[config.mk]
export PLATFORM = ihp-sg13g2
export DESIGN_NAME = irq_arbiter
export DESIGN_NICKNAME = d
export VERILOG_FILES = /design/src/rtl/irq_arbiter.sv
export SDC_FILE = /design/constraint.sdc
export NUM_CORES = 1
export LEC_CHECK = 0
export BUFFER_PORTS_ARGS = -buffer_cell sg13g2_buf_2
export CAP_MARGIN = 15
export CELL_PAD_IN_SITES_DETAIL_PLACEMENT = 1
export CELL_PAD_IN_SITES_GLOBAL_PLACEMENT = 1
export CORE_MARGIN = 25
export CORE_UTILIZATION = 41
export DETAILED_ROUTE_END_ITERATION = 10
export PLACE_DENSITY = 0.8
export SETUP_SLACK_MARGIN = 0.1
export SLEW_MARGIN = 40
export SYNTH_ARGS = -nofsm -noshare
export SYNTH_HDL_FRONTEND = slang
export SYNTH_SLANG_ARGS = --single-unit
export TNS_END_PERCENT = 5
[constraint.sdc]
create_clock -name pclk -period 2.9 [get_ports pclk]
set_input_delay 0.29 -clock pclk [delete_from_list [all_inputs] [get_ports pclk]]
set_output_delay 0.29 -clock pclk [all_outputs]
set_load 0.02 [all_outputs]
[src/rtl/irq_arbiter.sv]
// irq_arbiter: APB-mapped 8-source priority interrupt arbiter with claim/complete handshake.
module irq_arbiter #(
  parameter int ADDR_WIDTH = 32,
  parameter int DATA_WIDTH = 32,
  parameter logic [ADDR_WIDTH-1:0] BASE_ADDR = 32'h20001000
) (
  input  logic                  pclk,
  input  logic                  presetn,
  input  logic [ADDR_WIDTH-1:0] paddr,
  input  logic [DATA_WIDTH-1:0] pdata,
  output logic [DATA_WIDTH-1:0] prdata,
  input  logic                  psel,
  input  logic                  penable,
  input  logic                  pwrite,
  input  logic [3:0]            pstb,
  output logic                  pready,
  output logic                  perr,
  input  logic [7:0]            irq_src,
  output logic                  cpu_interrupt
);
  typedef enum logic [1:0] {IDLE, ACCESS, DONE} state_t;
  state_t state;
  logic [7:0] pending, enable, active, irq_prev, rise;
  logic [7:0] claim_mask, w1c_mask, cmp_mask;
  logic [7:0][2:0] prio;
  logic [2:0] threshold, idx, best, sel;
  logic found, hit, acc_wr, acc_rd;
  logic [31:0] prio_word, rd_word;
  logic [ADDR_WIDTH-1:0] off;
  logic [3:0] cid;
  logic unused_bits;
  assign perr = 1'b0;
  assign unused_bits = ^{pstb, pdata};
  assign off = paddr - BASE_ADDR;
  assign hit = off < ADDR_WIDTH'(24) && off[1:0] == 2'b00;
  assign sel = off[4:2];
  assign acc_wr = state == ACCESS && pwrite && hit;
  assign acc_rd = state == ACCESS && !pwrite && hit;
  assign rise = irq_src & ~irq_prev;
  assign cid = pdata[3:0];
  // Strict '>' on priority keeps the lowest index on ties.
  always_comb begin
    found = 1'b0;
    idx = '0;
    best = '0;
    prio_word = '0;
    for (int i = 0; i < 8; i++) begin
      prio_word[4*i +: 3] = prio[i];
      if (pending[i] && enable[i] && !active[i] && prio[i] > threshold && (!found || prio[i] > best)) begin
        found = 1'b1;
        idx = 3'(i);
        best = prio[i];
      end
    end
  end
  assign claim_mask = acc_rd && sel == 3'd4 && found ? 8'h01 << idx : 8'h00;
  assign w1c_mask = acc_wr && sel == 3'd0 ? pdata[7:0] : 8'h00;
  assign cmp_mask = acc_wr && sel == 3'd4 && cid != 4'd0 && cid <= 4'd8 ? 8'h01 << (cid - 4'd1) : 8'h00;
  assign rd_word = sel == 3'd0 ? {24'h0, pending} :
                   sel == 3'd1 ? {24'h0, enable} :
                   sel == 3'd2 ? prio_word :
                   sel == 3'd3 ? {29'h0, threshold} :
                   sel == 3'd4 ? {28'h0, found ? 4'(idx) + 4'd1 : 4'd0} :
                   {24'h0, active};
  always_ff @(posedge pclk or negedge presetn) begin
    if (!presetn) begin
      state <= IDLE;
      pready <= 1'b0;
      prdata <= '0;
      cpu_interrupt <= 1'b0;
      pending <= '0;
      enable <= '0;
      active <= '0;
      irq_prev <= '0;
      prio <= '0;
      threshold <= '0;
    end else begin
      irq_prev <= irq_src;
      pending <= (pending & ~(w1c_mask | claim_mask)) | rise;
      active <= (active | claim_mask) & ~cmp_mask;
      cpu_interrupt <= found;
      state <= state == IDLE ? (psel && penable ? ACCESS : IDLE) : state == ACCESS ? DONE : IDLE;
      pready <= state == ACCESS;
      if (state == ACCESS && !pwrite)
        prdata <= hit ? DATA_WIDTH'(rd_word) : '0;
      if (acc_wr && sel == 3'd1)
        enable <= pdata[7:0];
      if (acc_wr && sel == 3'd2)
        for (int i = 0; i < 8; i++) prio[i] <= pdata[4*i +: 3];
      if (acc_wr && sel == 3'd3)
        threshold <= pdata[2:0];
    end
  end
endmodule
---- Word level (Yosys, flattened, before mapping) ----
Index checks and enable logic that the tools add are counted.
operators by class
  $lt $le $gt $ge ......................... 17
  equality and inequality tests ........... 5
  $add $sub $neg .......................... 3
  reduce and logical (&&, ||, !) cells .... 73
  shift operators ......................... 2
  muxes and demuxes ....................... 35
  bitwise logic cells ..................... 9
operators with widths
  operator                  count
  $mux W31                  4
  $logic_and A1 B1 Y1       46
  $gt A3 B3 Y1              15
  $mux W8                   5
  $mux W3                   13
  $lt A32 B5 Y1 const B     1
  $sub A32 B30 Y32 const B  1
  $and A8 B8 Y8             3
  $not A8 Y8                3
  $or A8 B8 Y8              3
  $logic_not A1 Y1          16
  $mux W1                   10
  $shl A1 B3 Y8 const A     1
  $shl A1 B4 Y8 const A     1
  $logic_or A1 B1 Y1        7
  $eq A3 B2 Y1 const B      2
  $add A3 B1 Y4 const B     1
  $le A4 B4 Y1 const B      1
  $logic_not A2 Y1          2
  $mux W2                   2
  $mux W4                   1
  $reduce_bool A4 Y1        1
  $sub A4 B1 Y4 const B     1
  $eq A3 B1 Y1 const B      1
  other kinds (3)           3
word-level totals
  output and inout port bits .............. 35
  flip-flop bits (word level) ............. 95
  logic and storage cells ................. 161
  input bits .............................. 81

---- Logic depth before layout (Yosys ltp) ----
Gate-level depths: netlist of run 1.
  word-level depth ........................ 40
  mapped depth ............................ 26
  mapped depth without buffers ............ 17

---- Least setup slack after synthesis of run 1 ----
Ideal clock, no wire load.
  path kind ............................... register to register
  start ................................... register prio[2] (netlist name)
  end ..................................... register active[2]
  path buffers ............................ 6
  setup slack ............................. -0.207 ns
  period minus slack after synthesis ...... 3.107 ns
  required time ........................... 2.773 ns
  setup time .............................. 0.127 ns
  arrival time ............................ 2.980 ns
  stages on the path, launching flop included .. 24
  path through ............................ dfrbpq_1 > buf_16 > nand2b_2 > nand4_1 > a221oi_1 > or2_2 > a21o_1 > buf_4 > nand3b_1 > and4_1 > buf_8 > a221oi_1 > a221oi_1 > buf_4 > a221oi_1 > a22oi_1 > mux2_2 > and4_1 > a221oi_1 > buf_2 > or2_2 > buf_2 > or4_1 > a22oi_1
between the ends
  cells in the longest elaborated chain, start to end .. 35
  elaborated cells on any way between the ends .. 57
  classes of those cells .................. 8 x order compare; 1 x shift; 23 x mux; 2 x bitwise; 23 x reduce/logical
RTL lines
  element                                               line  RTL
  start: declaration                                    25    logic [7:0][2:0] prio;
  start signal: assignment                              75    prio <= '0;
  $gt A3 B3 Y1                                          49    if (pending[i] && enable[i] && !active[i] && prio[i] > threshold && (!found || prio[i] > best)) begin
  $logic_and A1 B1 Y1                                   49
  $mux W3 or $mux W1 (tied branches)                    49
  $gt A3 B3 Y1 or $logic_not A1 Y1 (tied branches)      49
  $logic_or A1 B1 Y1                                    49
  $logic_and A1 B1 Y1                                   49
  $mux W3 or $mux W1 (tied branches)                    49
  $gt A3 B3 Y1 or $logic_not A1 Y1 (tied branches)      49
  [... 19 more ...]                                     --
  $gt A3 B3 Y1 or $logic_not A1 Y1 (tied branches)      49
  $logic_or A1 B1 Y1                                    49
  $logic_and A1 B1 Y1                                   49
  $mux W3 or $mux W1 (tied branches)                    49
  $shl A1 B3 Y8 or $logic_and A1 B1 Y1 (tied branches)  56    assign claim_mask = acc_rd && sel == 3'd4 && found ? 8'h01 << idx : 8'h00;
  $mux W8 *                                             56
  $or A8 B8 Y8 *                                        80    active <= (active | claim_mask) & ~cmp_mask;
  $and A8 B8 Y8 *                                       80
  end signal: assignment                                80
  end: declaration                                      23    logic [7:0] pending, enable, active, irq_prev, rise;
Every way passes the cells marked *; elsewhere a longest branch is shown, timed or not.
A chain may end at the register's enable or synchronous reset.

---- Worst setup path in the final report of run 1 ----
  start ................................... register enable[0]
  end ..................................... register active[0]
between the ends
  cells in the longest elaborated chain, start to end .. 36
  elaborated cells on any way between the ends .. 58
  classes of those cells .................. 7 x order compare; 1 x shift; 23 x mux; 2 x bitwise; 25 x reduce/logical
RTL lines
  element                                               line  RTL
  start: declaration                                    23
  start signal: assignment                              87    enable <= pdata[7:0];
  $logic_and A1 B1 Y1 * (3 in a row)                    49
  $mux W3 or $mux W1 (tied branches)                    49
  $gt A3 B3 Y1 or $logic_not A1 Y1 (tied branches)      49
  $logic_or A1 B1 Y1                                    49
  $logic_and A1 B1 Y1                                   49
  $mux W3 or $mux W1 (tied branches)                    49
  $gt A3 B3 Y1 or $logic_not A1 Y1 (tied branches)      49
  $logic_or A1 B1 Y1                                    49
  [... 18 more ...]                                     --
  $gt A3 B3 Y1 or $logic_not A1 Y1 (tied branches)      49
  $logic_or A1 B1 Y1                                    49
  $logic_and A1 B1 Y1                                   49
  $mux W3 or $mux W1 (tied branches)                    49
  $shl A1 B3 Y8 or $logic_and A1 B1 Y1 (tied branches)  56
  $mux W8 *                                             56
  $or A8 B8 Y8 *                                        80
  $and A8 B8 Y8 *                                       80
Marked as above.

==> flow_summary.json, run 1 <==
{
  "crit_path_frequent_cell": "buf_1",
  "yosysSeqAreaShare_pct": 39.4,
  "crit_fanout": 6,
  "fin_ws_ns": -0.412,
  "setup_viol_count_final": 20,
  "ios": 116,
  "fin_nets": 1111,
  "grt_util_metal4_pct": 0.396,
  "grt_max_degree": 17,
  "hold_viol": 0,
  "fp.dieH_um": 213,
  "grt_use_total_pct": 9.35,
  "grtUsagemetal2_pct": 24.0,
  "std_cell_rows": 42,
  "overflow": 0,
  "fp.dieW_um": 213,
  "period_needed_ns": 3.31,
  "post_dp_cell_area_mm2": 0.0125,
  "drc": 0,
  "holdCritPathClass": "in2reg",
  "diodes": 0,
  "status": "finished, violations left",
  "rsz0062_at_grt": "true",
  "ir_drop_uv": 7420,
  "drive_gt1_share_pct": 20.9,
  "synth_area_leaders": "dfrbpq_1 39%, o21ai_1 6.2%, a22oi_1 4.2%",
  "max-cap-violations": 0,
  "postSynthAreaPerCell_um2": 14.7,
  "grt_use_metal3_pct": 14.1,
  "antenna_found_initial": 0,
  "critPathMaxStageDelay_ns": 0.23,
  "netlist_instances": 746,
  "coreArea_mm2": 0.0258,
  "synth_warnings": 1,
  "cp_cell_sequence": "and2_1 -> nand4_1 -> a221oi_1 -> or2_2 -> nand4_1 -> buf_4 -> nand3_1 -> and4_1 -> buf_1 -> o21ai_1 -> a221oi_1 -> a21oi_1 -> a22oi_1 -> buf_1 -> buf_1 -> nand3b_1 -> and4_1 -> a221oi_1 -> buf_1 -> or2_2 -> or4_1 -> a22oi_1",
  "slew_headroom_pct": 81.9,
  "violations": "fanout limit, setup timing",
  "end_kind": "flip-flop",
  "grt_pass1_vias": 6702,
  "cts-root-buf": "buf_8",
  "synth.distinct_cells": 42,
  "cp_data_arrival_time_ns": 3.49,
  "ant_nets": 0,
  "crit_type": "reg2reg",
  "post_synth_instance_area_mm2": 0.0109,
  "cts_buffer_depth": 2,
  "total_power_mw": 3.01,
  "synth-seq-cells": 88,
  "regToRegSetupSlack_ns": -0.41,
  "io_buffer_count": 98,
  "die-area_mm2": 0.0455,
  "avgViaCountPerCell": 6.18,
  "startpoint_type": "flip-flop",
  "tns_ns": -6.81,
  "first_iter_violations": 467,
  "grt_pass1_wl_um": 48300,
  "fin_worst_skew_ns": 0.00484,
  "yosys.area.top_type_share_pct": 39.4,
  "wirelength_um": 32200,
  "first_pass_iters": 4,
  "clock_latency_ns": 0.30,
  "drv_slew": 0,
  "timing.fmax_mhz": 302,
  "nWellTaps": 0,
  "grt_busiest_layer": "Metal2",
  "synthFlopType": "dfrbpq_1",
  "tightestPinTransition_ns": 0.453,
  "htreeDepth": 4,
  "gp_routability_congestion": 0.634,
  "ys_top_cells_by_count": "88 x dfrbpq_1, 75 x o21ai_1, 56 x inv_1",
  "powerDensity_mw_per_mm2": 217,
  "synthToLayoutAreaGrowth_pct": 26.9,
  "initial_core_util_pct": 42.3,
  "synth_top_area_cell": "dfrbpq_1",
  "cts_tree": "done",
  "num_vias": 6447,
  "cts_buffers": 17,
  "crit_required_ns": 3.07,
  "drv_fanout": 1,
  "p_leak_nw": 715,
  "period_share_pct": 114,
  "synth.most_common_cell": "dfrbpq_1",
  "cts.sinks": 88,
  "clk_pin_slew_ns": 0.03,
  "dp_hpwl_um": 25400,
  "cp_slowest_cell": "and4_1",
  "fin_area_mm2": 0.0139,
  "wire_per_inst_um": 30.9
}
worst paths after layout:
| kind | startpoint | to | depth (start not counted) |
|---|---|---|---|
| setup / recovery | enable[0] | active[0] | 22 |
| min in group asynchronous | presetn | threshold[1] | 1 |
| hold / removal | irq_src[4] | irq_prev[4] | 1 |
| hold reg to reg | state[0] | state[0] | 1 |
| max in group asynchronous | presetn | prio[17] | 4 |
| setup reg to reg | enable[0] | active[0] | 22 |
timing repair:
item                                    in CTS  in global routing
hold buffers                                 0                  0
pin swaps                                   25                 41
resized for setup                           16                 30
setup buffers                               16                 16
endpoints found under the setup margin      21                 21
cell type report:
class,instances,area [um^2]
inverter,62,348
multi-input combinational,523,5500
tie,7,50.8
fill,1857,12000
timing repair buffer,331,2810
clock inverter,8,43.5
sequential,88,4320
clock buffer,24,800
power breakdown:
group          internal (mW)  switching, mW
Combinational         0.0394         0.0630
Clock                  0.862          0.424
Sequential              1.62        0.00152
critical path: cells and delay by family, from the launching register on:
family	cells	cell delay (ns)
AOI/OAI and AO/OA	7	1.02
DFF	1	0.20
and+or+nand+nor	10	1.44
buffers and inverters	5	0.52
per-stage QoR:
stage | setup slack, ns | utilization (%) | std cells | hold WS, ns
after floorplan | -0.168 | - | 752 | 0.230
after global placement | -0.227 | 48.5 | 979 | 0.241
after detailed placement | -0.413 | 48.5 | 979 | 0.254
after CTS | -0.344 | 52.5 | 1027 | 0.0616
after global routing | -0.647 | 53.7 | 1043 | 0.0530
final | -0.412 | 53.7 | 1043 | 0.0801
layout by cell type, fill, tap and decap left out, types with 5 or more instances in the layout:
cell type | netlist | final
inv_2 | 6 | 6
nor4_2 | 1 | 6
nor4_1 | 20 | 15
nor3_1 | 17 | 13
and3_1 | 10 | 9
buf_2 | 4 | 128
a221oi_1 | 24 | 24
mux2_1 | 20 | 20
a21oi_2 | 3 | 9
o21ai_1 | 75 | 75
buf_1 | 38 | 196
and4_1 | 6 | 6
nor3_2 | 1 | 5
and2_1 | 22 | 19
a21o_1 | 16 | 16
inv_1 | 56 | 64
nand2_1 | 55 | 53
or2_1 | 10 | 10
nand2_2 | 5 | 7
or4_1 | 6 | 6
a21oi_1 | 41 | 35
nand3_1 | 22 | 22
nor2b_1 | 18 | 15
tielo | 1 | 7
nand2b_1 | 24 | 24
dfrbpq_2 | 0 | 7
nand3b_1 | 8 | 8
buf_16 | 1 | 16
dfrbpq_1 | 88 | 81
nand4_1 | 17 | 17
buf_8 | 15 | 9
nor2_1 | 39 | 38
or3_1 | 9 | 9
a22oi_1 | 42 | 42
buf_4 | 14 | 6
registers in the layout, summed over array words and instances, names as in the netlist, 3 cells and up:
name,flops
irq_prev,8
prio,24
enable,8
active,8
pending,8
prdata,26
threshold,3
per-layer routing:
layer   vias up  wire length (um)  part of all wire, %
Metal1     3285                 -                    -
Metal4        0              1400                  4.4
Metal3      188             13500                   42
Metal2     2974             17300                   54
Metal5        -                 0                    0
logic make-up (layout without fill, tap and decap cells):
family                 count (synthesis)  in the layout  share of synthesized area, %
other                                  1              7                        0.0664
multiplexers                          21             21                          3.50
flip-flops                            88             88                          39.4
AND/OR/NAND/NOR                      300            300                          26.1
AO/OA/AOI/OAI                        201            201                          19.2
buffers and inverters                134            425                          11.6
XOR/XNOR                               1              1                         0.133
Note: power is estimated with default switching activity, not from simulation.
==> run 2, diff against run 1 <==
--- a/config.mk
+++ b/config.mk
@@ -7,12 +7,13 @@
 export LEC_CHECK = 0
 export BUFFER_PORTS_ARGS = -buffer_cell sg13g2_buf_2
 export CAP_MARGIN = 15
-export CELL_PAD_IN_SITES_DETAIL_PLACEMENT = 1
-export CELL_PAD_IN_SITES_GLOBAL_PLACEMENT = 1
+export CELL_PAD_IN_SITES_DETAIL_PLACEMENT = 0
+export CELL_PAD_IN_SITES_GLOBAL_PLACEMENT = 2
 export CORE_MARGIN = 25
-export CORE_UTILIZATION = 41
+export CORE_UTILIZATION = 33
 export DETAILED_ROUTE_END_ITERATION = 10
-export PLACE_DENSITY = 0.8
+export GPL_ROUTABILITY_DRIVEN = 0
+export PLACE_DENSITY = 0.79
 export SETUP_SLACK_MARGIN = 0.1
 export SLEW_MARGIN = 40
 export SYNTH_ARGS = -nofsm -noshare
==> run 2 against run 1 <==
The flow still finishes with violations (fanout limit, setup timing). Via count shrank 3.0%. Sequential power hardly changed. Register-to-register slack better by 0.13 ns. Cell area is 2.1% lower. Critical path depth unchanged.
==> flow_summary.json, run 2 (same netlist as run 1, synthesis figures left out) <==
{
  "status": "finished, violations left",
  "violations": "fanout limit, setup timing",
  "critPathMaxStageDelay_ns": 0.22,
  "dp_hpwl_um": 24100,
  "crit_type": "reg2reg",
  "overflow": 0,
  "cp_data_arrival_time_ns": 3.37,
  "drc": 0,
  "fin_area_mm2": 0.0136,
  "final-seq-area_mm2": 0.00432,
  "period_needed_ns": 3.18,
  "wire_per_inst_um": 28.5,
  "tns_ns": -4.50,
  "fin_hold_ws_ns": 0.0831,
  "diodes": 0,
  "avgViaCountPerCell": 6.10,
  "fin_nets": 1094,
  "p_leak_nw": 1220,
  "top_layer": "Metal5",
  "cts_tree": "done",
  "wl_metal4_um": 715,
  "clk_pin_slew_ns": 0.03,
  "top_regs": "prdata x26, prio x24",
  "slew_headroom_pct": 80.5,
  "grt_pass1_vias": 6403,
  "ios": 116,
  "grt_use_total_pct": 7.14,
  "cts-root-buf": "buf_8",
  "cts_buffer_depth": 2,
  "grt_pass1_wl_um": 44100,
  "path_delay_family": "compound AO/OA/AOI/OAI gates",
  "largest_reg_flops": 26,
  "grt_max_degree": 17,
  "cts_buffers": 17,
  "fin_worst_skew_ns": 0.00510,
  "fillers": 2086,
  "clkPwrFrac_pct": 42.7,
  "p_sw_uw": 484,
  "drv_slew": 0,
  "coreArea_mm2": 0.0322,
  "holdCritPathClass": "in2reg",
  "startpoint_type": "flip-flop",
  "internal-power_mw": 2.52,
  "tightestPinTransition_ns": 0.489,
  "ir_drop_uv": 8120,
  "crit_fanout": 6,
  "first_iter_violations": 316,
  "rsz0062_at_grt": "true",
  "power.share.switching_pct": 16.1,
  "layout.cells.most_common": "buf_1",
  "post_dp_cell_area_mm2": 0.0126,
  "first_pass_iters": 5,
  "cp_slowest_cell": "a221oi_1",
  "max-cap-violations": 0,
  "wl_metal3_um": 12900,
  "fp.dieH_um": 232,
  "ant_nets": 0,
  "die-area_mm2": 0.0538,
  "mostFrequentLayoutCells": "183 x buf_1, 127 x buf_2, 82 x dfrbpq_1",
  "initial_core_util_pct": 33.9,
  "clock_latency_ns": 0.30,
  "regMostFlops": "prdata",
  "wirelength_um": 29300,
  "cts.sinks": 88,
  "crit_required_ns": 3.09,
  "std_cell_rows": 47,
  "io_buffer_count": 98,
  "synthToLayoutAreaGrowth_pct": 24.2,
  "drv_fanout": 1,
  "hold_viol": 0,
  "timing.fmax_mhz": 314,
  "antenna_found_initial": 0,
  "num_vias": 6256,
  "pwr-share-seq_pct": 54.0,
  "fin_ws_ns": -0.282,
  "wl_metal2_um": 15600,
  "fp.dieW_um": 232,
  "end_kind": "flip-flop",
  "critPathBufInv": 5,
  "powerDensity_mw_per_mm2": 221,
  "pwr-share-comb_pct": 3.3,
  "multiInputGateArea_mm2": 0.00539,
  "ctsHoldBuffers": 0,
  "setup_viol_count_final": 20,
  "cp_cell_sequence": "and2_1 -> nand4_1 -> a221oi_1 -> buf_1 -> o21ai_1 -> and2_1 -> o21ai_1 -> buf_2 -> buf_1 -> nand4_1 -> a22oi_1 -> o21ai_1 -> a21o_1 -> a22oi_1 -> buf_2 -> mux2_1 -> a221oi_1 -> nor3_2 -> buf_2 -> and3_1 -> a21oi_1 -> or2_1",
  "period_share_pct": 110,
  "htreeDepth": 4,
  "drive_gt1_share_pct": 19.2,
  "nWellTaps": 0
}
## run 2: cell count changes in the layout (fill, tap and decap cells not counted), sizes merged
cell,previous run,this run
buf,355,338
## run 2: area by class of cell
type                            instances  share of cell area [%]
Multi-Input combinational cell        523                    39.7
Sequential cell                        88                    31.8
Timing Repair Buffer                  314                    19.3
Clock buffer                           24                    5.89
Inverter                               62                    2.57
Tie cell                                7                   0.374
Clock inverter                          8                   0.321
## run 2: power by group through the flow
stage / logic [mW] / registers, mW / clock network (mW)
floorplan: 0.0363 / 1.64 / 0
global placement: 0.101 / 1.64 / 0
detailed placement: 0.101 / 1.64 / 0
CTS: 0.101 / 1.62 / 1.30
global route: 0.113 / 1.62 / 1.35
finish: 0.101 / 1.62 / 1.28
## run 2: stage by stage
step / utilization, % / total power, mW / worst slack, ns / instances
3_3_place_gp: 39.2 / 1.74 / -0.301 / 988
5_1_grt: 42.1 / 3.09 / -0.584 / 1026
3_5_place_dp: 39.2 / 1.74 / -0.364 / 988
6_report: 42.1 / 3.01 / -0.282 / 1026
4_1_cts: 42.0 / 3.03 / -0.283 / 1026
2_1_floorplan: - / 1.67 / -0.168 / 752
## run 2: routing by layer
layer,vias up,GRT usage [%]
Metal1,3245,-
Metal4,2,0
Metal2,2882,17.6
Metal3,127,11.6
Metal5,-,0
## run 2: worst paths after layout
| check | depth (start not counted) | from | slack, ns | end |
|---|---|---|---|---|
| setup / recovery | 22 | enable[0] | -0.28 | pending[4] |
| min in group asynchronous | 1 | presetn | 0.23 | pending[4] |
| hold / removal | 1 | irq_src[6] | 0.08 | irq_prev[6] |
| hold reg to reg | 1 | state[0] | 0.25 | state[0] |
| max in group asynchronous | 4 | presetn | 1.84 | prdata[12] |
| setup reg to reg | 22 | enable[0] | -0.28 | pending[4] |
## run 2: worst register-to-register path, stage by stage, from the launching register on
cell      delay [ns]
dfrbpq_1        0.19
and2_1          0.09
nand4_1         0.15
a221oi_1        0.20
buf_1           0.11
o21ai_1         0.10
and2_1          0.11
o21ai_1         0.12
buf_2           0.11
buf_1           0.07
nand4_1         0.19
a22oi_1         0.19
o21ai_1         0.08
a21o_1          0.13
a22oi_1         0.14
buf_2           0.15
mux2_1          0.17
a221oi_1        0.22
nor3_2          0.10
buf_2           0.10
and3_1          0.15
a21oi_1         0.12
or2_1           0.09
## run 2: what timing repair did
action                     in CTS  in global routing
pin swaps                      14                  6
resized for setup              11                  8
setup endpoints to repair      20                 21
setup buffers                   6                  0
==> run 3, diff against run 2 <==
--- a/config.mk
+++ b/config.mk
@@ -9,10 +9,8 @@
 export CAP_MARGIN = 15
 export CELL_PAD_IN_SITES_DETAIL_PLACEMENT = 0
 export CELL_PAD_IN_SITES_GLOBAL_PLACEMENT = 2
-export CORE_MARGIN = 25
 export CORE_UTILIZATION = 33
 export DETAILED_ROUTE_END_ITERATION = 10
-export GPL_ROUTABILITY_DRIVEN = 0
 export PLACE_DENSITY = 0.79
 export SETUP_SLACK_MARGIN = 0.1
 export SLEW_MARGIN = 40
==> run 3 against run 2 <==
The flow still finishes with violations (fanout limit, setup timing). Combinational power is essentially flat. Critical path type unchanged. Clock power fell by 4%. Via count down 1.1%. Register-to-register slack worse by 0.07 ns. Global-route usage rose by 0.87 points. Setup slack got worse by 0.074 ns. Cell area decreased by 0.31%. Count of clock-buffer cells in the layout down 7. Critical path depth is the same. Hold slack improved by 0.0011 ns. Cell count fell by 0.78%. Sequential power hardly changed. Highest routed layer unchanged.
==> flow_summary.json, run 3 (same netlist as run 1, synthesis figures left out) <==
{
  "powerDensity_mw_per_mm2": 218,
  "dp_hpwl_um": 23400,
  "clk_pin_slew_ns": 0.03,
  "period_share_pct": 112,
  "drive_gt1_share_pct": 18.6,
  "initial_core_util_pct": 33.9,
  "end_kind": "flip-flop",
  "clock_latency_ns": 0.30,
  "nWellTaps": 0,
  "wl_metal4_um": 754,
  "multiInputGateArea_mm2": 0.00539,
  "cts_buffer_depth": 2,
  "top_regs": "prdata x26, prio x24",
  "grt_pass1_wl_um": 43200,
  "ios": 116,
  "synthToLayoutAreaGrowth_pct": 23.8,
  "cts_tree": "done",
  "wire_per_inst_um": 28.0,
  "die-area_mm2": 0.0471,
  "num_vias": 6187,
  "startpoint": "prio[2]",
  "wl_metal3_um": 12600,
  "wirelength_um": 28500,
  "crit_type": "reg2reg",
  "overflow": 0,
  "endpoint": "pending[6]",
  "ant_nets": 0,
  "antenna_found_initial": 0,
  "fin_hold_ws_ns": 0.0842,
  "max-cap-violations": 0,
  "fillers": 2120,
  "whs_path_depth": 1,
  "regToRegSetupSlack_ns": -0.36,
  "setup_viol_count_final": 20,
  "violations": "fanout limit, setup timing",
  "drv_fanout": 1,
  "slew_headroom_pct": 80.7,
  "cts_buffers": 17,
  "std_cell_rows": 47,
  "cp_data_arrival_time_ns": 3.44,
  "holdCritPathClass": "in2reg",
  "avgViaCountPerCell": 6.08,
  "htreeDepth": 4,
  "fin_nets": 1093,
  "io_buffer_count": 98,
  "final-seq-area_mm2": 0.00432,
  "r2r_end": "pending[6]",
  "grt_use_total_pct": 8.01,
  "rsz0062_at_grt": "true",
  "fin_area_mm2": 0.0135,
  "hold_viol": 0,
  "gp_routability_congestion": 0.494,
  "period_needed_ns": 3.26,
  "ir_drop_uv": 5750,
  "status": "finished, violations left",
  "dp_slack_ns": -0.348,
  "layout.cells.most_common": "buf_1",
  "fp.dieW_um": 217,
  "grt_pass1_vias": 6324,
  "cts-root-buf": "buf_8",
  "crit_required_ns": 3.08,
  "coreArea_mm2": 0.0322,
  "tightestPinTransition_ns": 0.483,
  "regMostFlops": "prdata",
  "fin_ws_ns": -0.356,
  "first_pass_iters": 5,
  "first_iter_violations": 209,
  "drc": 0,
  "mostFrequentLayoutCells": "178 x buf_1, 122 x buf_2, 85 x dfrbpq_1",
  "startpoint_type": "flip-flop",
  "fp.dieH_um": 217,
  "drv_slew": 0,
  "p_leak_nw": 1220,
  "timing.fmax_mhz": 307,
  "fin_worst_skew_ns": 0.00380,
  "ctsHoldBuffers": 0,
  "crit_fanout": 5,
  "grt_max_degree": 17,
  "wl_metal2_um": 15100,
  "worstReg2RegStart": "prio[2]",
  "cts.sinks": 88,
  "r2r.worst_path.cells": 22,
  "top_layer": "Metal5",
  "largest_reg_flops": 26,
  "post_dp_cell_area_mm2": 0.0126,
  "diodes": 0
}
==> run 3: what timing repair did <==
item | in CTS | in global routing
setup endpoints to repair | 20 | 21
resized for setup | 8 | 9
pin swaps | 9 | 32
setup buffers | 3 | 11
gates cloned | 0 | 0
==> run 3: critical path, cell delays in order (launching register included) <==
cell	delay, ns
dfrbpq_2	0.19
nand2b_2	0.09
nand4_1	0.15
a221oi_1	0.20
buf_1	0.11
o21ai_1	0.10
and2_1	0.10
o21ai_1	0.14
and4_2	0.26
buf_1	0.10
o21ai_1	0.07
a221oi_1	0.23
a21oi_1	0.13
a22oi_1	0.16
buf_2	0.14
mux2_1	0.16
a221oi_1	0.21
nor3_2	0.10
buf_2	0.10
buf_1	0.08
nor2_1	0.13
a21oi_1	0.09
or2_1	0.11
==> run 3: how the worst min path moves through the flow <==
stage               slack (ns)     endpoint  startpoint
detailed placement        0.25     state[0]    state[0]
finish                    0.08  irq_prev[6]  irq_src[6]
CTS                       0.06  irq_prev[6]  irq_src[6]
floorplan                 0.23     state[0]    state[0]
global placement          0.24     state[0]    state[0]
global route              0.06  irq_prev[6]  irq_src[6]
==> run 3: report_power, final <==
group / internal (mW) / switching (mW) / total (mW)
Sequential: 1.62 / 0.00133 / 1.62
Clock: 0.834 / 0.396 / 1.23
Combinational: 0.0393 / 0.0617 / 0.101
==> run 3: metrics by stage <==
step	utilization [%]	power (mW)	instances	setup TNS (ns)
2_1_floorplan	-	1.67	752	-1.24
5_1_grt	42.0	3.03	1018	-11.35
3_5_place_dp	39.0	1.74	979	-6.11
4_1_cts	41.6	2.97	1007	-4.29
6_report	42.0	2.95	1018	-5.77
3_3_place_gp	39.0	1.74	979	-4.85
==> run 3: layout make-up <==
class	count	share of cell area, %
Inverter	62	2.57
Multi-Input combinational cell	523	39.8
Sequential cell	88	31.9
Timing Repair Buffer	313	19.5
Clock buffer	17	5.54
Clock inverter	8	0.322
Tie cell	7	0.375
==> run 3: metal layers <==
metal,track usage (%),up-vias
Metal1,-,3224
Metal2,19.9,2838
Metal3,12.9,121
Metal4,0,4
Metal5,0,-
